`src/rtl/rv32r_pkg.sv`:
```
// Shared definitions for the R-type RV32 execution sequencer and its helpers.
package rv32r_pkg;

  // Sequencer states, one per step of an instruction's life.
  typedef enum logic [3:0] {
    StIdle,
    StFetch,
    StDecReq,
    StDecWait,
    StRead,
    StExec,
    StWb,
    StTrap,
    StNext
  } seq_state_e;

  // ALU opcodes as produced by the decoder.
  localparam logic [3:0] AluAdd  = 4'd0;
  localparam logic [3:0] AluSub  = 4'd1;
  localparam logic [3:0] AluSll  = 4'd2;
  localparam logic [3:0] AluSlt  = 4'd3;
  localparam logic [3:0] AluSltu = 4'd4;
  localparam logic [3:0] AluXor  = 4'd5;
  localparam logic [3:0] AluSrl  = 4'd6;
  localparam logic [3:0] AluSra  = 4'd7;
  localparam logic [3:0] AluOr   = 4'd8;
  localparam logic [3:0] AluAnd  = 4'd9;

  // ALU unit selects.
  localparam logic [1:0] SelArith    = 2'd0;
  localparam logic [1:0] SelLogic    = 2'd1;
  localparam logic [1:0] SelShiftCmp = 2'd2;

  // Major opcode of every R-type instruction.
  localparam logic [6:0] OpcRtype = 7'b0110011;

endpackage

```
`src/rtl/rv32r_dec_watchdog.sv`:
```
// Decoder watchdog: a clearable, enabled up-counter that flags the last allowed
// wait cycle. It saturates there so a stuck enable can never wrap it back to zero.
module rv32r_dec_watchdog #(
  parameter int unsigned Timeout = 16
) (
  input  logic clk,
  input  logic rst,
  input  logic clr_i,
  input  logic en_i,
  output logic timeout_o
);

  localparam int unsigned CntW = (Timeout > 2) ? $clog2(Timeout) : 1;
  localparam logic [CntW-1:0] LastCnt = CntW'(Timeout - 1);

  logic [CntW-1:0] cnt_q;

  // Count wait cycles; clear wins over enable.
  always_ff @(posedge clk) begin
    if (rst) begin
      cnt_q <= '0;
    end else if (clr_i) begin
      cnt_q <= '0;
    end else if (en_i && (cnt_q != LastCnt)) begin
      cnt_q <= cnt_q + CntW'(1);
    end
  end

  assign timeout_o = (cnt_q == LastCnt);

endmodule

```
`src/rtl/rv32r_exec_sequencer.sv`:
```
// Multi-cycle control sequencer for the R-type RV32 datapath. Owns the PC and walks
// each instruction through fetch, decode, register read, ALU and writeback. Words the
// decoder never resolves are trapped, the decoder is flushed and the word is skipped.
// Every output is a flop, so each strobe is set on the edge that enters its state.
module rv32r_exec_sequencer
  import rv32r_pkg::*;
#(
  parameter int unsigned     XLEN        = 32,
  parameter logic [XLEN-1:0] RESET_PC    = '0,
  parameter int unsigned     DEC_TIMEOUT = 16,  // must be at least 8
  parameter int unsigned     CNT_W       = 16
) (
  input  logic             clk,
  input  logic             rst,
  input  logic             start,
  input  logic             halt_req,
  output logic             busy,
  output logic             cs_fetch,
  output logic [XLEN-1:0]  fetch_addr,
  input  logic             rdy_fetch,
  input  logic [31:0]      instr_in,
  output logic             cs_decoder,
  output logic [31:0]      dec_instr,
  input  logic             dec_valid,
  input  logic [3:0]       dec_op,
  input  logic [1:0]       dec_sel,
  input  logic [4:0]       dec_rs1,
  input  logic [4:0]       dec_rs2,
  input  logic [4:0]       dec_rd,
  output logic             dec_flush,
  output logic             rf_re,
  output logic [4:0]       rf_raddr1,
  output logic [4:0]       rf_raddr2,
  output logic             rf_we,
  output logic [4:0]       rf_waddr,
  output logic             cs_alu,
  output logic [3:0]       alu_op,
  output logic [1:0]       alu_sel,
  input  logic             rdy_alu,
  output logic [XLEN-1:0]  pc,
  output logic [CNT_W-1:0] retired_cnt,
  output logic [CNT_W-1:0] illegal_cnt,
  output logic             irq_illegal
);

  seq_state_e state_q;
  logic [3:0] op_q;
  logic [1:0] sel_q;
  logic [4:0] rd_q;
  logic       wd_clr;
  logic       wd_en;
  logic       wd_timeout;

  // The watchdog is cleared while the decode strobe is out and runs only while waiting.
  always_comb begin
    wd_clr = (state_q == StDecReq);
    wd_en  = (state_q == StDecWait);
  end

  rv32r_dec_watchdog #(
    .Timeout (DEC_TIMEOUT)
  ) u_dec_watchdog (
    .clk       (clk),
    .rst       (rst),
    .clr_i     (wd_clr),
    .en_i      (wd_en),
    .timeout_o (wd_timeout)
  );

  assign fetch_addr = pc;

  // Sequencer FSM: next state, latched fields, counters and registered strobes.
  always_ff @(posedge clk) begin
    if (rst) begin
      state_q     <= StIdle;
      pc          <= RESET_PC;
      busy        <= 1'b0;
      cs_fetch    <= 1'b0;
      cs_decoder  <= 1'b0;
      dec_instr   <= '0;
      dec_flush   <= 1'b0;
      rf_re       <= 1'b0;
      rf_raddr1   <= '0;
      rf_raddr2   <= '0;
      rf_we       <= 1'b0;
      rf_waddr    <= '0;
      cs_alu      <= 1'b0;
      alu_op      <= '0;
      alu_sel     <= '0;
      retired_cnt <= '0;
      illegal_cnt <= '0;
      irq_illegal <= 1'b0;
      op_q        <= '0;
      sel_q       <= '0;
      rd_q        <= '0;
    end else begin
      // Strobes default low; the entering transition raises the one it needs.
      cs_fetch    <= 1'b0;
      cs_decoder  <= 1'b0;
      dec_flush   <= 1'b0;
      rf_re       <= 1'b0;
      rf_we       <= 1'b0;
      cs_alu      <= 1'b0;
      irq_illegal <= 1'b0;
      unique case (state_q)
        StIdle: begin
          if (start) begin
            state_q  <= StFetch;
            busy     <= 1'b1;
            cs_fetch <= 1'b1;
          end
        end
        StFetch: begin
          if (rdy_fetch) begin
            dec_instr  <= instr_in;
            state_q    <= StDecReq;
            cs_decoder <= 1'b1;
          end else begin
            cs_fetch <= 1'b1;
          end
        end
        StDecReq: begin
          state_q <= StDecWait;
        end
        StDecWait: begin
          // A valid result on the timeout cycle still counts as decoded.
          if (dec_valid) begin
            op_q      <= dec_op;
            sel_q     <= dec_sel;
            rd_q      <= dec_rd;
            rf_raddr1 <= dec_rs1;
            rf_raddr2 <= dec_rs2;
            rf_re     <= 1'b1;
            state_q   <= StRead;
          end else if (wd_timeout) begin
            dec_flush   <= 1'b1;
            irq_illegal <= 1'b1;
            state_q     <= StTrap;
          end
        end
        StRead: begin
          alu_op  <= op_q;
          alu_sel <= sel_q;
          cs_alu  <= 1'b1;
          state_q <= StExec;
        end
        StExec: begin
          if (rdy_alu) begin
            rf_waddr <= rd_q;
            rf_we    <= (rd_q != 5'd0);  // x0 is never written
            state_q  <= StWb;
          end else begin
            cs_alu <= 1'b1;
          end
        end
        StWb: begin
          if (retired_cnt != '1) begin
            retired_cnt <= retired_cnt + CNT_W'(1);
          end
          state_q <= StNext;
        end
        StTrap: begin
          if (illegal_cnt != '1) begin
            illegal_cnt <= illegal_cnt + CNT_W'(1);
          end
          state_q <= StNext;
        end
        StNext: begin
          pc <= pc + XLEN'(4);
          if (halt_req) begin
            busy    <= 1'b0;
            state_q <= StIdle;
          end else begin
            cs_fetch <= 1'b1;
            state_q  <= StFetch;
          end
        end
        default: begin
          busy    <= 1'b0;
          state_q <= StIdle;
        end
      endcase
    end
  end

endmodule

```
`config.mk`:
```
export PLATFORM = asap7
export DESIGN_NAME = rv32r_exec_sequencer
export DESIGN_NICKNAME = d
export VERILOG_FILES = /design/src/rtl/rv32r_pkg.sv /design/src/rtl/rv32r_dec_watchdog.sv /design/src/rtl/rv32r_exec_sequencer.sv
export SDC_FILE = /design/constraint.sdc
export NUM_CORES = 1
export LEC_CHECK = 0
export ABC_AREA = 1
export BUFFER_PORTS_ARGS = -buffer_cell BUFx2_ASAP7_75t_R
export CELL_PAD_IN_SITES_DETAIL_PLACEMENT = 0
export CELL_PAD_IN_SITES_GLOBAL_PLACEMENT = 1
export CORE_ASPECT_RATIO = 0.9
export CORE_UTILIZATION = 45
export CORNER = BC
export CTS_BUF_LIST = BUFx8_ASAP7_75t_R BUFx16f_ASAP7_75t_R
export DETAILED_ROUTE_END_ITERATION = 10
export GPL_TIMING_DRIVEN = 0
export PLACE_DENSITY_LB_ADDON = 0.08
export SYNTH_ARGS = -nofsm -noshare
export SYNTH_HDL_FRONTEND = slang
export SYNTH_SLANG_ARGS = --single-unit
```
`constraint.sdc`:
```
# times in ps, capacitances in fF
create_clock -name clk -period 310 [get_ports clk]
set_input_delay 15.5 -clock clk [delete_from_list [all_inputs] [get_ports clk]]
set_output_delay 15.5 -clock clk [all_outputs]
set_load 0.5 [all_outputs]
```
`asap7_excerpts/config.mk`:
```
# From asap7/config.mk (excerpt)
# The design's config.mk overrides what is set with ?=.
export DONT_USE_CELLS          = *x1p*_ASAP7* *xp*_ASAP7*
export DONT_USE_CELLS          += SDF* ICG*
export PLACE_DENSITY ?= 0.60
export MIN_ROUTING_LAYER       ?= M2
export MIN_CLK_ROUTING_LAYER   ?= M4
export MAX_ROUTING_LAYER       ?= M7
```
`asap7_excerpts/tech.lef`:
```
# From asap7/lef/asap7_tech_1x_201209.lef (excerpt)
LAYER M2
  TYPE ROUTING ;
  DIRECTION HORIZONTAL ;
  WIDTH 0.018 ;
  PITCH 0.045 0.036 ;
END M2
LAYER M3
  TYPE ROUTING ;
  DIRECTION VERTICAL ;
  PITCH 0.036 ;
  WIDTH 0.018 ;
END M3
LAYER M4
  TYPE ROUTING ;
  DIRECTION HORIZONTAL ;
  PITCH 0.048 ;
  WIDTH 0.024 ;
END M4
LAYER M5
  TYPE ROUTING ;
  DIRECTION VERTICAL ;
  PITCH 0.048 ;
  WIDTH 0.024 ;
END M5
LAYER M6
  TYPE ROUTING ;
  DIRECTION HORIZONTAL ;
  PITCH 0.064 ;
  WIDTH 0.032 ;
END M6
LAYER M7
  TYPE ROUTING ;
  DIRECTION VERTICAL ;
  PITCH 0.064 ;
  WIDTH 0.032 ;
  TYPE ROUTING ;
  DIRECTION VERTICAL ;
END M7
# From asap7/lef/asap7sc7p5t_28_R_1x_220121a.lef (excerpt)
SITE asap7sc7p5t
  CLASS CORE ;
  SIZE 0.054 BY 0.270 ;
END asap7sc7p5t
```
`asap7_excerpts/setRC.tcl`:
```
# From asap7/setRC.tcl (excerpt)
# Resistance in kohm and capacitance in fF, per um of wire. Final timing uses extracted values instead.
set_layer_rc -layer M2 -resistance 4.62311E-02 -capacitance 1.84542E-01
set_layer_rc -layer M3 -resistance 3.63251E-02 -capacitance 1.53955E-01
set_layer_rc -layer M4 -resistance 2.03083E-02 -capacitance 1.89434E-01
set_layer_rc -layer M5 -resistance 1.93005E-02 -capacitance 1.71593E-01
set_layer_rc -layer M6 -resistance 1.18619E-02 -capacitance 1.76146E-01
set_layer_rc -layer M7 -resistance 1.25311E-02 -capacitance 1.47030E-01
set_wire_rc -signal -resistance 3.23151E-02 -capacitance 1.73323E-01
set_wire_rc -clock -resistance 5.13971E-02 -capacitance 1.44549E-01
```
`asap7_excerpts/cells.lib`:
```
/* Parts of the Liberty data used for synthesis and timing (excerpt, values as in the source). It
   holds, for a selection of cell families, the type with the most total area after synthesis (run
   1). It also covers part of the worst setup path after synthesis (run 1). Delay tables are given
   for some arcs of that path. The other tables are samples, cut to their first index points. Units
   and nominal conditions, the same in each file, are given once. Everything else is left out. */
/* asap7/lib/NLDM/asap7sc7p5t_INVBUF_RVT_FF_nldm_220122.lib.gz */
library (asap7sc7p5t_INVBUF_RVT_FF_nldm_211120) {
  delay_model : table_lookup;
  capacitive_load_unit (1,ff);
  leakage_power_unit : "1pW";
  time_unit : "1ps";
  voltage_unit : "1V";
  input_threshold_pct_fall : 50;
  input_threshold_pct_rise : 50;
  nom_temperature : 0;
  nom_voltage : 0.77;
  output_threshold_pct_fall : 50;
  output_threshold_pct_rise : 50;
  slew_lower_threshold_pct_fall : 10;
  slew_lower_threshold_pct_rise : 10;
  slew_upper_threshold_pct_fall : 90;
  slew_upper_threshold_pct_rise : 90;
  operating_conditions (PVT_0P77V_0C) {
    process : 1;
    temperature : 0;
    voltage : 0.77;
  }
  lu_table_template (delay_template_7x7_x1) {
    variable_1 : input_net_transition;
    variable_2 : total_output_net_capacitance;
  }
  cell (INVx4_ASAP7_75t_R) {
    area : 0.08748;
    pin (Y) {
      direction : output;
      function : "!A";
      timing () {
        related_pin : "A";
        timing_sense : negative_unate;
        timing_type : combinational;
        cell_fall (delay_template_7x7_x1) {
          index_1 ("5, 10, 20, 40, 80, 160, 320");
          index_2 ("2.88, 5.76, 11.52, 23.04, 46.08, 92.16, 184.32");
          values ( \
            "4.56909, 6.31053, 9.6692, 16.4272, 29.8841, 56.7932, 110.66", \
            "5.67323, 7.83062, 11.2904, 18.0819, 31.5197, 58.4424, 112.362", \
            "7.1301, 9.94438, 14.2799, 21.2275, 34.5798, 61.6014, 115.509", \
            "8.92144, 12.7233, 18.5092, 27.2137, 41.056, 68.0348, 121.801", \
            "11.0377, 16.0549, 23.7121, 35.4565, 53.0595, 80.7491, 134.192", \
            "13.2269, 19.9638, 30.1492, 45.7458, 69.2429, 104.854, 160.627", \
            "14.8096, 23.8453, 37.647, 58.6585, 90.0325, 136.844, 208.009" \
          );
        }
      }
    }
    pin (A) {
      direction : input;
      capacitance : 2.5933;
    }
  }
}
/* asap7/lib/NLDM/asap7sc7p5t_OA_RVT_FF_nldm_211120.lib.gz */
library (asap7sc7p5t_OA_RVT_FF_nldm_211120) {
  cell (OA21x2_ASAP7_75t_R) {
    area : 0.10206;
    leakage_power () {
      value : 118.393;
    }
    pin (Y) {
      direction : output;
      function : "(A1 * B) + (A2 * B)";
    }
    pin (A1) {
      direction : input;
      capacitance : 0.618357;
    }
    pin (A2) {
      direction : input;
      capacitance : 0.64849;
    }
    pin (B) {
      direction : input;
      capacitance : 0.636321;
    }
  }
}
/* asap7/lib/NLDM/asap7sc7p5t_SIMPLE_RVT_FF_nldm_211120.lib.gz */
library (asap7sc7p5t_SIMPLE_RVT_FF_nldm_250407) {
  lu_table_template (delay_template_7x7) {
    variable_1 : input_net_transition;
    variable_2 : total_output_net_capacitance;
  }
  cell (NAND2x1_ASAP7_75t_R) {
    area : 0.08748;
    cell_leakage_power : 73.0228;
    leakage_power () {
      value : 73.0228;
    }
    pin (Y) {
      direction : output;
      function : "(!A) + (!B)";
    }
    pin (A) {
      direction : input;
      capacitance : 1.07898;
    }
    pin (B) {
      direction : input;
      capacitance : 1.08055;
    }
  }
  cell (NAND2x2_ASAP7_75t_R) {
    area : 0.1458;
    pin (Y) {
      direction : output;
      function : "(!A) + (!B)";
      timing () {
        related_pin : "B";
        timing_sense : negative_unate;
        timing_type : combinational;
        cell_rise (delay_template_7x7) {
          index_1 ("5, 10, 20, 40, 80, 160, 320");
          index_2 ("1.44, 2.88, 5.76, 11.52, 23.04, 46.08, 92.16");
          values ( \
            "6.34255, 8.44249, 12.4331, 20.1678, 35.4578, 65.9191, 126.773", \
            "7.92297, 10.0419, 14.0515, 21.8378, 37.182, 67.673, 128.519", \
            "10.1703, 12.9648, 17.418, 25.23, 40.6147, 71.1516, 132.055", \
            "13.4707, 17.103, 22.9483, 32.1045, 47.5638, 78.1597, 139.102", \
            "18.4065, 23.1983, 30.8732, 42.9056, 61.3501, 92.3147, 153.208", \
            "26.0384, 32.2279, 42.4121, 58.3301, 82.613, 119.963, 181.664", \
            "38.362, 46.5426, 59.8287, 80.7345, 113.105, 162.384, 237.035" \
          );
        }
      }
    }
    pin (A) {
      direction : input;
      capacitance : 2.09909;
    }
    pin (B) {
      direction : input;
      capacitance : 2.22176;
    }
  }
  cell (NOR2x1_ASAP7_75t_R) {
    area : 0.08748;
    cell_leakage_power : 45.8729;
    leakage_power () {
      value : 45.8729;
    }
    pin (Y) {
      direction : output;
      function : "(!A * !B)";
    }
    pin (A) {
      direction : input;
      capacitance : 1.08944;
    }
    pin (B) {
      direction : input;
      capacitance : 1.10419;
    }
  }
}
/* asap7/lib/NLDM/asap7sc7p5t_SEQ_RVT_FF_nldm_220123.lib */
library (asap7sc7p5t_SEQ_RVT_FF_nldm_220123) {
  lu_table_template (delay_template_7x7) {
    variable_1 : input_net_transition;
    variable_2 : total_output_net_capacitance;
  }
  power_lut_template (passive_power_template_7x1) {
    variable_1 : input_transition_time;
  }
  cell (DFFHQNx1_ASAP7_75t_R) {
    area : 0.2916;
    leakage_power () {
      value : 150.698;
    }
    pin (QN) {
      direction : output;
      function : "IQN";
      timing () {
        related_pin : "CLK";
        timing_sense : non_unate;
        timing_type : rising_edge;
        cell_fall (delay_template_7x7) {
          index_1 ("5, 10, 20, 40, 80, 160, 320");
          index_2 ("0.72, 1.44, 2.88, 5.76, 11.52, 23.04, 46.08");
          values ( \
            "32.221, 35.789, 41.5655, 50.4255, 65.2031, 92.4605, 145.878", \
            "33.746, 37.3171, 43.095, 51.954, 66.7169, 93.9906, 147.409", \
            "36.461, 40.0331, 45.8049, 54.6668, 69.46, 96.7046, 150.123", \
            "40.3932, 43.9543, 49.7248, 58.5865, 73.3693, 100.627, 154.045", \
            "45.564, 49.1282, 54.8955, 63.7651, 78.5317, 105.809, 159.231", \
            "52.3004, 55.8437, 61.6145, 70.4879, 85.2735, 112.537, 165.966", \
            "60.604, 64.1543, 69.9242, 78.7897, 93.5819, 120.861, 174.31" \
          );
        }
      }
    }
    pin (CLK) {
      direction : input;
      capacitance : 0.52201;
      internal_power () {
        when : "(!D * !QN)";
        fall_power (passive_power_template_7x1) {
          index_1 ("5, 10");
          values ( \
            "0.729938, 0.724046" \
          );
        }
      }
    }
    pin (D) {
      direction : input;
      capacitance : 0.62135;
    }
    ff (IQN,IQNN) {
      clocked_on : "CLK";
      next_state : "!D";
    }
  }
}
```
# Use of the excerpt's cells after synthesis (run 1)
# synth_cell_usage
cell	n	total_area_um2
DFFHQNx1	141	41.116
OA21x2	104	10.614
NOR2x1	96	8.398
NAND2x1	91	7.961
NAND2x2	8	1.166
INVx4	4	0.350
types not in the excerpt (31)	479	42.836
all cells	923	112.441

# Cell delays on the worst setup path before layout (run 1)
# No wires, ideal clock.
# synth_launch
path_kind	reg2reg
launch_clk_at_ps	0.0
# synth_path_arcs
cell	pins	edges	input_slew_ps	load_fF	arc_delay_ps
DFFHQNx1	CLK -> QN	rise -> fall	0.0	6.92	51.9
NAND2x2	B -> Y	fall -> rise	43.6	6.20	24.4
NOR3x2	A -> Y	rise -> fall	30.1	12.49	28.1
NAND3x2	A -> Y	fall -> rise	48.2	8.00	29.7
INVx4	A -> Y	rise -> fall	36.1	8.00	14.3
NAND2x2	A -> Y	fall -> rise	17.9	2.21	12.9
OAI21x1	A2 -> Y	rise -> fall	14.2	2.22	10.9
NOR2x2	B -> Y	fall -> rise	22.1	0.62	7.9
# synth_capture
arrival_time_ps	180.1
required_ps	294.6
path_slack_ps	114.5

==> results of run 1 <==
## registers in the layout, indices dropped and copies added, names as in the netlist, 5 cells and up
name         count
dec_instr       32
illegal_cnt     16
rf_raddr1        5
rd_q             5
fetch_addr      30
rf_waddr         5
rf_raddr2        5
retired_cnt     16
## cell usage after synthesis (all sizes together)
| library cell | instances | share of area [%] |
|---|---|---|
| INV | 168 | 6.8 |
| AND3 | 25 | 2.1 |
| AOI211 | 4 | 0.62 |
| OA211 | 20 | 2.1 |
| NOR3 | 22 | 3.3 |
| OR3 | 1 | 0.078 |
| NAND2 | 99 | 8.1 |
| AO21 | 17 | 1.3 |
| OAI21 | 34 | 3.5 |
| NOR2 | 113 | 9.7 |
| XOR2 | 6 | 0.87 |
| AND2 | 35 | 2.9 |
| OA31 | 1 | 0.19 |
| OA21 | 104 | 9.4 |
| NAND3 | 19 | 3.1 |
| DFFHQN | 141 | 37 |
| OR5 | 1 | 0.10 |
| TIELO | 1 | 0.039 |
| BUF | 67 | 4.6 |
| AOI21 | 39 | 4.0 |
| OR4 | 2 | 0.18 |
| AND4 | 4 | 0.36 |
## layer usage
layer  track usage, %  wire length (um)
M7                  0                 0
M6                  0                 0
M5              3.091               115
M4              3.110               179
M3              17.97              1094
M2              21.45               998
## report_power, final
part	leakage (uW)	internal (uW)	total [uW]	switching (uW)
Sequential	0.0232	800	832	31.4
Clock	0.00698	578	941	363
Combinational	0.0639	223	423	200
Total	0.0941	1600	2200	595
## worst paths after layout
kind | startpoint | to | slack (ps) | depth (start not counted)
hold reg to reg | u_dec_watchdog.cnt_q[1] | u_dec_watchdog.cnt_q[1] | 39 | 1
setup / recovery | state_q[3] | illegal_cnt[3] | 96 | 8
hold / removal | dec_sel[1] | sel_q[1] | 3 | 4
setup reg to reg | state_q[3] | illegal_cnt[3] | 96 | 8
## cell families (layout without fill, tap and decap cells)
logic type / after synthesis / count (layout) / synth area share, %
and+or+nand+nor: 321 / 321 / 29.82
buffers and inverters: 235 / 598 / 11.48
other: 1 / 4 / 0.03890
DFF: 141 / 141 / 36.57
xor gates and xnor gates: 6 / 6 / 0.8688
AOI/OAI and AO/OA: 219 / 219 / 21.23
## critical path, cell delays in order (launching register included)
cell and delay (ps):
DFFHQNx1 61, INVx4 13, NOR2x2 19, NAND2x2 22, INVx4 14, OAI21x1 27
INVx4 18, NAND2x1 10, AOI21x1 9
## cell type report
cell class	count	area, um^2	share of cell area, %
Buffer	67	5.205	3.528
Sequential cell	141	41.12	27.87
Tie cell	4	0.1750	0.1186
Timing Repair Buffer	331	24.13	16.36
Tap cell	110	3.208	2.174
Clock buffer	19	5.949	4.032
Clock inverter	13	1.662	1.127
Multi-Input combinational cell	546	58.38	39.57
Inverter	168	7.698	5.218
## stage by stage
stage                     cell area [um^2]  power, uW
after floorplan                      112.6       1140
after global placement               131.2       1242
after detailed placement             131.2       1242
after CTS                            147.4       2210
after global routing                 147.5       2253
final                                147.5       2196
==> metrics.csv, run 1 <==
metric,value,unit
syn_inst,923,
clk_pin_slew,11,ps
cts-buffers-inserted,17,
start_util,45.53,%
cts_hold_buf,118,
outcome,"finished, final reports clean",
io_pins,217,
syn2layout_area_growth,31.20,%
peakVddDrop,8.000,mV
max_cap_violations,0,
pwr_density_cell,14890,nW/um^2
cts_resized,0,
crit_required,355,ps
hold_ws,2.618,ps
fin_skew,5.581,ps
place_congestion,0.5393,
nets,1336,
rows,55,
ys_warn_count,1,
rsz0062_at_grt,false,
die_h,17.00,um
finalHoldViolations,0,
endpoint_kind,register,
post-route-drc-count,0,
layout_commonest_cell,BUFx2,
slew_viol_final,0,
worstPathMaxFanout,8,
dp_hpwl,1.834,mm
crit_type,reg -> reg,
die_w,18.66,um
cp-start-kind,register,
vias,8518,
avgRoutedWirePerCell,1.707,um
wirelength,2.388,mm
critPathArrivalTime,260,ps
dp_cells,1248,
io_buffer_count,212,
yosys_register_bits,141,
maxSlewHeadroom,79.47,%
first_pass_iters,3,
fillers,1393,
clkSinkCount,141,
avgViaCountPerCell,6.089,
dpl_worst_slack,95.56,ps
root_buffer,BUFx8,
cts_setup_buffers,0,
grt_first_pass_wirelength,3.816,mm
leakage,0.09411,uW
grt_usage,9.299,%
drt_iter0_drc,129,
htree_levels,4,
insertion_delay,60,ps
drtAntennaViolNets,0,
synth_cell_types,37,
worst_hold_path_type,in -> reg,
synth.yosys.seq_area_share,36.57,%
coreArea,247.0,um^2
instances_no_fill,1399,
syn_area,112.4,um^2
setup_tns,0,ps
setup_ws,95.51,ps
cts_buffer_depth,2,
fin_util,59.73,%
min_period,214.5,ps
cts_tree,done,
setup_violations,0,
fmax,4662,MHz
grt_max_degree,17,
antenna_cells,0,
grt_pass1_vias,8320,
period_share,69.19,%
postSynthAreaPerCell,0.1218,um^2
drive_above_1_share,49.57,%
grt_overflow_total,0,
design.die.area,317.2,um^2
worst_slew_pin_slew,65.69,ps
layout_common_cells,"387 x BUFx2, 155 x INVx1, 141 x DFFHQNx1",
No activity file was read; power rests on OpenSTA's default activity.
==> inputs of run 2 (changes only) <==
Settings changed: ABC_AREA 1 to 0, CORE_UTILIZATION 45 to 41.
Clock period 310 ps to 210 ps, I/O delays scaled along.
==> run 2 against run 1 <==
- the flow now finishes with violations (hold timing)
- die area shrank 4.9%
- register-to-register slack lost 94 ps
- total power grew 35%
- sequential power grew 38%
- highest routed layer unchanged
- synthesized cell count shrank 17%
- global-route usage grew 0.096 points
- via count shrank 4.6%
- first-iteration DRC count shrank 3.9%
- worst setup slack lost 94 ps
- non-clock buffer count grew 80
- routed wire length shrank 1.0%
==> metrics.csv, run 2 <==
metric,value,unit,change
outcome,finished with violations,,"was finished, final reports clean"
violations,hold timing,,
syn_area,96.84,um^2,was 112.4 um^2
first_pass_iters,4,,was 3
synth.most_common_cell,DFFHQNx1,,was INVx1
peakVddDrop,12.89,mV,was 8.000 mV
grt_usage,9.394,%,was 9.299%
fin_skew,7.659,ps,was 5.581 ps
io_buffer_count,212,,unchanged
yosysTopAreaCell,DFFHQNx1,,unchanged
clkSinkCount,141,,unchanged
die_h,16.58,um,was 17.00 um
setup_violations,0,,unchanged
pwr_density_cell,21640,nW/um^2,was 14890 nW/um^2
r2r_setup_slack,2,ps,was 96 ps
cts_buffer_depth,2,,unchanged
crit_path_top_delay_cell,DFFHQNx1,,unchanged
ys_warn_count,1,,unchanged
avgRoutedWirePerCell,1.800,um,was 1.707 um
start_util,41.91,%,was 45.53%
async_flop_share,0,%,unchanged
synth.top_cell.area_share,42.46,%,was 36.57%
fin_util,59.38,%,was 59.73%
place_congestion,0.5528,,was 0.5393
yosys_register_bits,141,,unchanged
coreArea,231.0,um^2,was 247.0 um^2
synth_area_leaders,"DFFHQNx1 42%, OA211x2 9.0%, NAND2x1 6.6%, INVx1 6.1%, BUFx2 4.8%",,"was DFFHQNx1 37%, OA21x2 9.4%, NOR2x1 7.5%, NAND2x1 7.1%, INVx1 6.0%"
rows,53,,was 55
die_w,18.20,um,was 18.66 um
drt_iter0_drc,124,,was 129
root_buffer,BUFx8,,unchanged
fmax,4807,MHz,was 4662 MHz
grt_max_degree,17,,unchanged
power.total,2969,uW,was 2196 uW
largest_register,dec_instr,,unchanged
synth_ff_type,DFFHQNx1,,unchanged
syn_inst,770,,was 923
worst_slew_pin_slew,59.88,ps,was 65.69 ps
drtAntennaViolNets,0,,unchanged
maxSlewHeadroom,81.29,%,was 79.47%
grt_overflow_total,0,,unchanged
grt_first_pass_wirelength,3.670,mm,was 3.816 mm
max_stage_delay,49,ps,was 61 ps
layout_commonest_cell,BUFx2,,unchanged
post-route-drc-count,0,,unchanged
cts_tree,done,,unchanged
postSynthAreaPerCell,0.1258,um^2,was 0.1218 um^2
period_share,99.06,%,was 69.19%
fin_area,137.2,um^2,was 147.5 um^2
syn2layout_area_growth,41.67,%,was 31.20%
clk_pin_slew,10,ps,was 11 ps
largest_register_ffs,32,,unchanged
crit_required,257,ps,was 355 ps
leakage,0.09497,uW,was 0.09411 uW
grt_pass1_vias,7627,,was 8320
cts-buffers-inserted,17,,unchanged
layout_common_cells,"446 x BUFx2, 137 x DFFHQNx1, 136 x INVx1",,"was 387 x BUFx2, 155 x INVx1, 141 x DFFHQNx1"
cp_cell_sequence,OR5x1 -> OR4x1 -> AND4x1 -> XNOR2x2 -> AND2x2,,was INVx4 -> NOR2x2 -> NAND2x2 -> INVx4 -> OAI21x1 -> INVx4 -> NAND2x1 -> AOI21x1
min_period,208.0,ps,was 214.5 ps
worst_hold_path_type,in -> reg,,unchanged
critPathArrivalTime,255,ps,was 260 ps
max_cap_violations,0,,unchanged
hold_ws,-0.6767,ps,was 2.618 ps
insertion_delay,62,ps,was 60 ps
dp_hpwl,1.679,mm,was 1.834 mm
htree_levels,4,,unchanged
design.die.area,301.8,um^2,was 317.2 um^2
endpoint_kind,register,,unchanged
finalHoldViolations,1,,was 0
wirelength,2.364,mm,was 2.388 mm
yosys-top-cells-count,"141 x DFFHQNx1, 136 x INVx1, 75 x OA211x2, 73 x NAND2x1, 64 x BUFx2",,"was 154 x INVx1, 141 x DFFHQNx1, 104 x OA21x2, 96 x NOR2x1, 91 x NAND2x1"
slew_viol_final,0,,unchanged
synth.yosys.seq_area_share,42.46,%,was 36.57%
synth_cell_types,38,,was 37
vias,8130,,was 8518
drive_above_1_share,56.67,%,was 49.57%
io_pins,217,,unchanged
critPathBufInv,0,,was 3
antenna_cells,0,,unchanged
crit_type,reg -> reg,,unchanged
critPathTopFamily,simple AND/OR/NAND/NOR gates,,was flip-flops
cp-start-kind,register,,unchanged
avgViaCountPerCell,6.192,,was 6.089
placed_cell_area,115.5,um^2,was 131.2 um^2
worstPathMaxFanout,6,,was 8
nets,1255,,was 1336
## run 2: cell types whose count changed in the layout (fill, tap and decap cells not counted), moves of 23 or more
cell / delta
OA211x2: +55
AOI21x1: -31
OR4x1: +23
OA21x2: -89
NOR2x1: -80
OR3x1: +27
BUFx2: +59
## run 2: power by group
| group | switching (uW) | internal [uW] | total, uW | leakage [uW] |
|---|---|---|---|---|
| Sequential | 35.8 | 1110 | 1150 | 0.0234 |
| Combinational | 208 | 257 | 465 | 0.0648 |
| Clock | 510 | 846 | 1360 | 0.00676 |
## run 2: cell type report
cell class / count / area [um^2]
repair buffers: 403 / 29.71
clock buffers: 19 / 5.949
clock inverters: 12 / 1.006
plain buffers: 75 / 5.949
inverters: 138 / 6.080
fillers: 1275 / 93.85
multi-input cells: 415 / 44.06
tie cells: 4 / 0.1750
well taps: 106 / 3.091
flip-flops and latches: 141 / 41.17
## run 2: worst paths after layout
| path | start | endpoint | depth (start not counted) |
|---|---|---|---|
| min reg2reg | u_dec_watchdog.cnt_q[3] | u_dec_watchdog.cnt_q[3] | 1 |
| max reg2reg | retired_cnt[11] | retired_cnt[2] | 5 |
| max | retired_cnt[11] | retired_cnt[2] | 5 |
| min | start | state_q[0] | 5 |
## run 2: cells by family (layout without fill, tap and decap cells)
family,after synthesis,in the layout,synth area share (%)
AND/OR/NAND/NOR,251,251,24.77
AO/OA/AOI/OAI,135,135,15.58
buffers and inverters,213,647,12.23
XOR/XNOR,29,29,4.923
flip-flops,141,141,42.46
other,1,4,0.04517
## run 2: worst min-delay path: stages
cell	delay (ps)
BUFx2	11
INVx1	5
AND4x1	13
NOR2x1	8
OA21x2	13
## run 2: layer usage
metal | track usage [%] | wire, um | part of all wire [%]
M2 | 22.20 | 1001 | 42
M3 | 17.56 | 1056 | 45
M4 | 3.646 | 219 | 9.3
M5 | 2.828 | 87 | 3.7
M6 | 0 | 0 | 0
M7 | 0 | 0 | 0
## run 2: through the flow
stage	setup TNS, ps	instances	setup WS (ps)
5_1_grt	-0.2724	1313	-0.2724
3_3_place_gp	-143.0	1091	-6.787
3_5_place_dp	-168.4	1091	-6.604
2_1_floorplan	0	773	4.242
4_1_cts	0	1303	0.4453
6_report	0	1313	1.976
## run 2: repair_timing
item	CTS	global route
endpoints found under the setup margin	44	49
endpoints found under the hold margin	63	0
setup buffers	9	10
gates cloned	0	0
resized for setup	7	10
hold buffers	172	0
pin swaps	5	10
